==> src/rtl/mux_pkg.sv <==
// Shared select-code definitions for the 3:1 word multiplexer.
// Imported by the core select and the registered wrapper.
package mux_pkg;

  typedef logic [1:0] sel_t;

  localparam sel_t SEL_IN0 = 2'b00;
  localparam sel_t SEL_IN1 = 2'b01;
  localparam sel_t SEL_IN2 = 2'b10;
  localparam sel_t SEL_INV = 2'b11;

endpackage

==> src/rtl/mux3_core.sv <==
// Combinational WIDTH-bit 3:1 select.
// The unused select code yields an all-zero word.
module mux3_core
  import mux_pkg::*;
#(
  parameter int WIDTH = 32
) (
  input  logic [WIDTH-1:0] in0_i,
  input  logic [WIDTH-1:0] in1_i,
  input  logic [WIDTH-1:0] in2_i,
  input  sel_t             sel_i,
  output logic [WIDTH-1:0] out_o
);

  always_comb begin
    out_o = '0;
    case (sel_i)
      SEL_IN0: out_o = in0_i;
      SEL_IN1: out_o = in1_i;
      SEL_IN2: out_o = in2_i;
      default: out_o = '0;
    endcase
  end

endmodule

==> src/rtl/mux3_32b.sv <==
// 3:1 word mux with combinational result, invalid-select flag,
// and a one-cycle registered copy of both.
module mux3_32b
  import mux_pkg::*;
#(
  parameter int WIDTH = 32
) (
  input  logic             clk,
  input  logic             rst,
  input  logic [WIDTH-1:0] input0,
  input  logic [WIDTH-1:0] input1,
  input  logic [WIDTH-1:0] input2,
  input  logic [1:0]       control,
  output logic [WIDTH-1:0] out,
  output logic [WIDTH-1:0] out_q,
  output logic             sel_invalid,
  output logic             sel_invalid_q
);

  logic [WIDTH-1:0] out_d;
  logic             inv_d;

  mux3_core #(
    .WIDTH(WIDTH)
  ) u_core (
    .in0_i (input0),
    .in1_i (input1),
    .in2_i (input2),
    .sel_i (sel_t'(control)),
    .out_o (out_d)
  );

  assign inv_d       = (sel_t'(control) == SEL_INV);
  assign out         = out_d;
  assign sel_invalid = inv_d;

  always_ff @(posedge clk or posedge rst) begin
    if (rst) begin
      out_q         <= '0;
      sel_invalid_q <= 1'b0;
    end else begin
      out_q         <= out_d;
      sel_invalid_q <= inv_d;
    end
  end

endmodule

==> config.mk <==
export PLATFORM = ihp-sg13g2
export DESIGN_NAME = mux3_32b
export DESIGN_NICKNAME = d
export VERILOG_FILES = /design/src/rtl/mux_pkg.sv /design/src/rtl/mux3_core.sv /design/src/rtl/mux3_32b.sv
export SDC_FILE = /design/constraint.sdc
export NUM_CORES = 1
export LEC_CHECK = 0
export ABC_AREA = 1
export BUFFER_PORTS_ARGS = -buffer_cell sg13g2_buf_2
export CORE_ASPECT_RATIO = 0.75
export CORE_MARGIN = 18
export CORE_UTILIZATION = 43
export DETAILED_ROUTE_END_ITERATION = 12
export GPL_ROUTABILITY_DRIVEN = 0
export HOLD_SLACK_MARGIN = 0.15
export PLACE_DENSITY = 0.9
export SLEW_MARGIN = 20
export SYNTH_ARGS = -nofsm -noshare
export SYNTH_HDL_FRONTEND = slang
export SYNTH_SLANG_ARGS = --single-unit
==> constraint.sdc <==
create_clock -name clk -period 3.5 [get_ports clk]
set_clock_uncertainty 0.15 [all_clocks]
set_input_delay 0.7 -clock clk [delete_from_list [all_inputs] [get_ports clk]]
set_output_delay 0.7 -clock clk [all_outputs]
set_load 0.005 [all_outputs]
== Word-level counts from Yosys, hierarchy flattened ==
Index checks and enable logic that the tools add are counted.

* Register bits: 33
* Input port bits: 100

* Equality and inequality tests: 3
* Multiplexer cells: 1
* Reductions and logical operators: 1

{| class="wikitable"
|+ Operator list
! kind !! count
|-
| $pmux 32 s3 || 1
|-
| $eq 2x2->1 const B || 2
|-
| $eq 2x1->1 const B || 1
|-
| $logic_not 2->1 || 1
|}

== Logic depth before layout (Yosys ltp) ==
Gate-level depths: netlist of the first run.

* Depth after elaboration: 2
* Depth in mapped cells: 6
* Mapped depth without buffers: 4

== Cells and area by module ==
A second synthesis of the first run with hierarchy kept.

* Cells, all modules: 180
* Area total of the unflattened synthesis: 3066.3 um2

{| class="wikitable"
|+ Modules (own cells, without submodules)
! module !! times used !! cells an instance !! area an instance (um2) !! sequential area each (um2)
|-
| mux3_32b || 1 || 36 || 1640.2 || 1616.6
|-
| mux3_core || 1 || 144 || 1426.1 || 0.0
|}

== Worst setup path after synthesis of the first run ==
No wires, ideal clock.

* Path type: input to output
* Start point: input control[0]
* End point: output out[11]
* Arrival: 1137 ps
* Required time: 2650 ps
* Path slack: 1513 ps
* Stages on the path: 6
* Path through: buf_16 inv_8 nor2_2 buf_8 nand2_2 nand3_1

* Longest elaborated chain between the ends: 2
* Elaborated cells between the ends (all ways): 4
* Those cells by class: eq/ne (2); mux (1); reduce/logical (1)

{| class="wikitable"
|+ RTL lines
! item !! RTL line !! text
|-
| start: declaration || mux3_32b.sv:13 || <nowiki>input logic [1:0] control,</nowiki>
|-
| $eq 2x2->1 (tied with other cells) || mux3_core.sv:17 || <nowiki>case (sel_i)</nowiki>
|-
| $pmux 32 s3 (*) || mux3_core.sv:17 ||
|-
| end: declaration || mux3_32b.sv:14 || <nowiki>output logic [WIDTH-1:0] out,</nowiki>
|}

Every way passes the cells marked *; elsewhere a longest branch is shown, timed or not.

== Worst setup path in the final report of the first run ==
* Start point: input control[0]
* End point: output out[12]

Same word-level chain as after synthesis.

==> results of run 1 <==
[cells by family after synthesis]
kind of cell,count (synthesis),synth area share (%)
flip-flops,33,54.4
buffers and inverters,15,6.71
AND/OR/NAND/NOR,132,38.9
[power breakdown]
group / internal, mW / total (mW) / switching, mW
Clock: 0.100 / 0.200 / 0.100
Sequential: 0.542 / 0.547 / 0.00455
Combinational: 0.0755 / 0.145 / 0.0695
[Yosys cell counts (all sizes together)]
| cell type | count |
|---|---|
| nor2 | 3 |
| buf | 11 |
| inv | 4 |
| nand2 | 65 |
| nand3 | 64 |
| dfrbpq | 33 |
[how the worst min path moves through the flow]
stage,startpoint,end,slack (ps),cells past startpoint
final,input1[16],out_q[16],520,3
after global placement,control[0],sel_invalid_q,740,3
after global routing,input1[25],out_q[25],500,3
after detailed placement,input1[16],out_q[16],750,3
after floorplan,input1[11],out_q[11],690,2
after CTS,input1[16],out_q[16],510,3
[stage by stage]
| step | util, % | area [sq um] | hold WS [ps] |
|---|---|---|---|
| after floorplan | - | 2970 | 689 |
| after global placement | 68.6 | 4460 | 739 |
| after detailed placement | 68.6 | 4460 | 752 |
| after CTS | 71.2 | 4630 | 511 |
| after global routing | 71.2 | 4630 | 496 |
| final | 71.2 | 4630 | 518 |
[layer usage]
layer   share of wire [%]  GRT usage [%]
Metal3                 46           15.6
Metal4                3.0          0.422
Metal2                 51           24.1
Metal5                  0              0
[area by class of cell]
class | count | area, sq um | share of cell area, %
Clock buffer | 9 | 131 | 2.82
Clock inverter | 7 | 38.1 | 0.823
Inverter | 4 | 36.3 | 0.784
Multi-Input combinational cell | 132 | 1160 | 25.0
Sequential cell | 33 | 1620 | 34.9
Timing Repair Buffer | 186 | 1650 | 35.7
[sequential cells by signal (all words and copies together) (netlist names)]
register / cells
sel_invalid_q: 1
out_q: 32
[critical path, stage by stage]
cell and delay (ps):
buf_2 80, buf_1 170, inv_8 40, buf_1 160, buf_1 160, buf_1 190
nand3_1 120, nand3_1 80, buf_2 90
==> results.cfg, run 1 <==
[finish]
fill_cells = 311
antenna_cells = 0
drive_gt1_share_pct = 53.9
nNetsFinal = 466
layout_common_cells = 166 x buf_2, 64 x nand3_1, 45 x nand2_1
finalNonFillerCells = 371
layout_commonest_cell = buf_2
areaGrowthSynthToFinish_pct = 55.7

[sta]
period_share_pct = 75.7
drv_fanout = 0
final.setup.worst_slack_ps = 849
rsz0062_at_grt = false
hold_violations = 0
drv_slew = 0
setup_viol = 0
setup_tns_ps = 0
fmax_ghz = 0.377
slew_headroom_pct = 90.6
worst_pin_slew_ps = 235
fin_crit_ps = 2650

[synthesis]
syn_area_sq_um = 2970
synth_fp_nets = 280
syn_inst = 180
yosysWarnings = 1
ys_ff_latch = 33
synth_top_area_cell = dfrbpq_1
ys_types = 13
synthTopCellsByArea = dfrbpq_1 54%, nand3_1 20%, nand2_1 11%, nand2_2 7.3%, buf_8 1.6%
yosysSeqAreaShare_pct = 54.4
syn_avg_cell_area_sq_um = 16.5
yosys.area.top_type_share_pct = 54.4

[detailed_routing]
vias_per_cell = 5.02
drt-pass1-iter-count = 4
wl_per_cell_microns = 27.6
wl_metal4_microns = 306
drc = 0
vias = 1861
wl_microns = 10200
wl_metal3_microns = 4660
wl_metal2_microns = 5260
final_antenna_net_count = 0
dr.first_iter.drc_count = 107

[hold_path]
holdCritPathClass = primary input to flip-flop

[worst_setup_path]
start_kind = primary input
worstPathMaxFanout = 8
required_ps = 2650
cp-endpoint = out[12]
path_class = primary input to primary output
cp-end-kind = primary output
critPathLaunch = control[0]
arrival_ps = 1800

[cts]
clockBufferDepth = 2
numClockSinks = 33
hold_buffers = 0
cts.repair.resized = 0
post-cts-setup-buffer-count = 0
clock-root-buffer = buf_4
cts_tree = done
cts_made_buffers = 9
htree_levels = 3
clk_pin_slew_ps = 40

[die]
die_w_microns = 132
die_area_sq_um = 14300
start_util_pct = 45.8
coreArea_sq_um = 6500
rows = 18
io_pins = 166
die_h_microns = 108
taps = 0

[grt]
grt-ovfl-total = 0
grt_first_pass_wirelength_microns = 14800
grt_usage_pct = 9.77
grt_max_degree = 9
grt_pass1_vias = 1974
antenna_found_initial = 0

[placed_design]
dp_cells = 355
io_buffers = 165
hpwl_microns = 8810
place_ws_ps = 867

[power]
ir_drop_mv = 2.35
p_total_uw = 892
power.leakage_nw = 153
p_per_area_nw_per_um2 = 193

[status]
outcome = finished clean

[flow_run]
maxCapViolCount = 0
Note: power is estimated with default switching activity, not from simulation.
==> inputs of run 2 (changes only) <==
--- a/config.mk
+++ b/config.mk
@@ -9,11 +9,11 @@
 export BUFFER_PORTS_ARGS = -buffer_cell sg13g2_buf_2
 export CORE_ASPECT_RATIO = 0.75
 export CORE_MARGIN = 18
-export CORE_UTILIZATION = 43
+export CORE_UTILIZATION = 36
 export DETAILED_ROUTE_END_ITERATION = 12
 export GPL_ROUTABILITY_DRIVEN = 0
 export HOLD_SLACK_MARGIN = 0.15
-export PLACE_DENSITY = 0.9
+export PLACE_DENSITY = 0.8
 export SLEW_MARGIN = 20
 export SYNTH_ARGS = -nofsm -noshare
 export SYNTH_HDL_FRONTEND = slang
==> constraint.sdc (replaced) <==
create_clock -name clk -period 2.1 [get_ports clk]
set_clock_uncertainty 0.15 [all_clocks]
set_input_delay 0.42 -clock clk [delete_from_list [all_inputs] [get_ports clk]]
set_output_delay 0.42 -clock clk [all_outputs]
set_load 0.005 [all_outputs]
==> run 2 against run 1 <==
Count of clock-buffer cells in the layout unchanged. Final cell count rose by 0.27%. Critical endpoint is now out[24]. Critical path type unchanged. Highest routed layer unchanged. Global-route usage down 1.0 points.
==> results.cfg, run 2 (synthesis results as in run 1) <==
[cts]
cts_made_buffers = 9
cts.repair.resized = 0
clock-root-buffer = buf_4
cts_tree = done
post-cts-setup-buffer-count = 0
htree_levels = 3
clockBufferDepth = 2
clk_pin_slew_ps = 40
numClockSinks = 33
hold_buffers = 0

[detailed_routing]
wl_microns = 10400
wl_metal2_microns = 5190
drt-pass1-iter-count = 6
wl_per_cell_microns = 28.1
final_antenna_net_count = 0
wl_metal3_microns = 5150
vias = 1864
wl_metal4_microns = 96
drc = 0
vias_per_cell = 5.01
dr.first_iter.drc_count = 77
top_layer = Metal4

[worst_setup_path]
critPathSlowestCell = buf_1
cp.depth = 6
cp_num_buf_inv = 4
arrival_ps = 1200
start_kind = primary input
worstPathMaxFanout = 8
cp-end-kind = primary output
cpLargestDelayFamily = buffers and inverters
required_ps = 1530
path_class = primary input to primary output
critPathMaxStageDelay_ps = 210
path_cells = buf_2 -> buf_1 -> buf_1 -> nand3_1 -> nand3_1 -> buf_2

[finish]
nNetsFinal = 467
stdcell_area_sq_um = 4670
antenna_cells = 0
areaGrowthSynthToFinish_pct = 57.2
fill_cells = 460
layout_commonest_cell = buf_2
reg.largest.list = out_q: 32 flops, sel_invalid_q: 1 flops
top_register = out_q
multi_input_area_sq_um = 1160
ff_latch_area_sq_um = 1620
drive_gt1_share_pct = 54.8
final_core_util_pct = 59.1
largest_reg_flops = 32
layout_common_cells = 168 x buf_2, 64 x nand3_1, 45 x nand2_1

[die]
io_pins = 166
coreArea_sq_um = 7910
die_area_sq_um = 16200
start_util_pct = 37.6
taps = 0
die_h_microns = 115
rows = 20
die_w_microns = 141

[sta]
rsz0062_at_grt = false
slew_headroom_pct = 90.3
drv_fanout = 0
hold_violations = 0
drv_slew = 0
setup_tns_ps = 0
fin_crit_ps = 1770
period_share_pct = 84.1
setup_viol = 0
fmax_ghz = 0.566
worst_pin_slew_ps = 244

[power]
power.leakage_nw = 232
p_total_mw = 1.48
p_per_area_nw_per_um2 = 317
ir_drop_mv = 6.08

[flow_run]
maxCapViolCount = 0

[hold_path]
holdCritPathClass = primary input to flip-flop
hold_depth = 3
hold_start = input1[13]
min_to = out_q[13]

[placed_design]
io_buffers = 165
dpl_cell_area_sq_um = 4510
hpwl_microns = 9010

[grt]
antenna_found_initial = 0
grt_usage_pct = 8.77
grt_first_pass_wirelength_microns = 15000
grt_max_degree = 9
grt-ovfl-total = 0
grt_pass1_vias = 2013

[status]
outcome = finished clean
==> run 2: cell type report <==
cell class	count	area share [%]
Inverter	4	0.776
Timing Repair Buffer	187	36.3
Clock buffer	9	2.80
Clock inverter	7	0.815
Multi-Input combinational cell	132	24.8
Sequential cell	33	34.6
==> run 2: power breakdown <==
part           total, mW  switching (mW)  internal [mW]
Combinational      0.245           0.116          0.129
Sequential         0.912         0.00802          0.904
Clock              0.325           0.158          0.167
Total               1.48           0.282           1.20
==> run 2: worst max-delay path by stage <==
stage	to	slack (ps)	from
2_1_floorplan	out[11]	670	control[0]
3_3_place_gp	out[24]	350	control[1]
3_5_place_dp	out[24]	330	control[1]
4_1_cts	out[24]	340	control[1]
5_1_grt	out[24]	220	control[1]
6_report	out[24]	330	control[1]
==> run 2: tightest hold or removal path, delay by kind of cell <==
family / cells / cell delay [ps]
and+or+nand+nor: 2 / 80
buffers and inverters: 1 / 60
==> run 2: stage by stage <==
stage | hold slack [ps] | std cells | worst slack [ps]
finish | 239 | 372 | 334
global route | 221 | 372 | 219
CTS | 230 | 372 | 342
detailed placement | 469 | 356 | 333
global placement | 468 | 356 | 350
floorplan | 409 | 180 | 673
==> run 2: metal layers <==
metal / global-route usage [%] / vias to the layer above
Metal1: - / 1006
Metal2: 20.1 / 826
Metal3: 15.6 / 32
Metal4: 0 / 0
Metal5: 0 / -
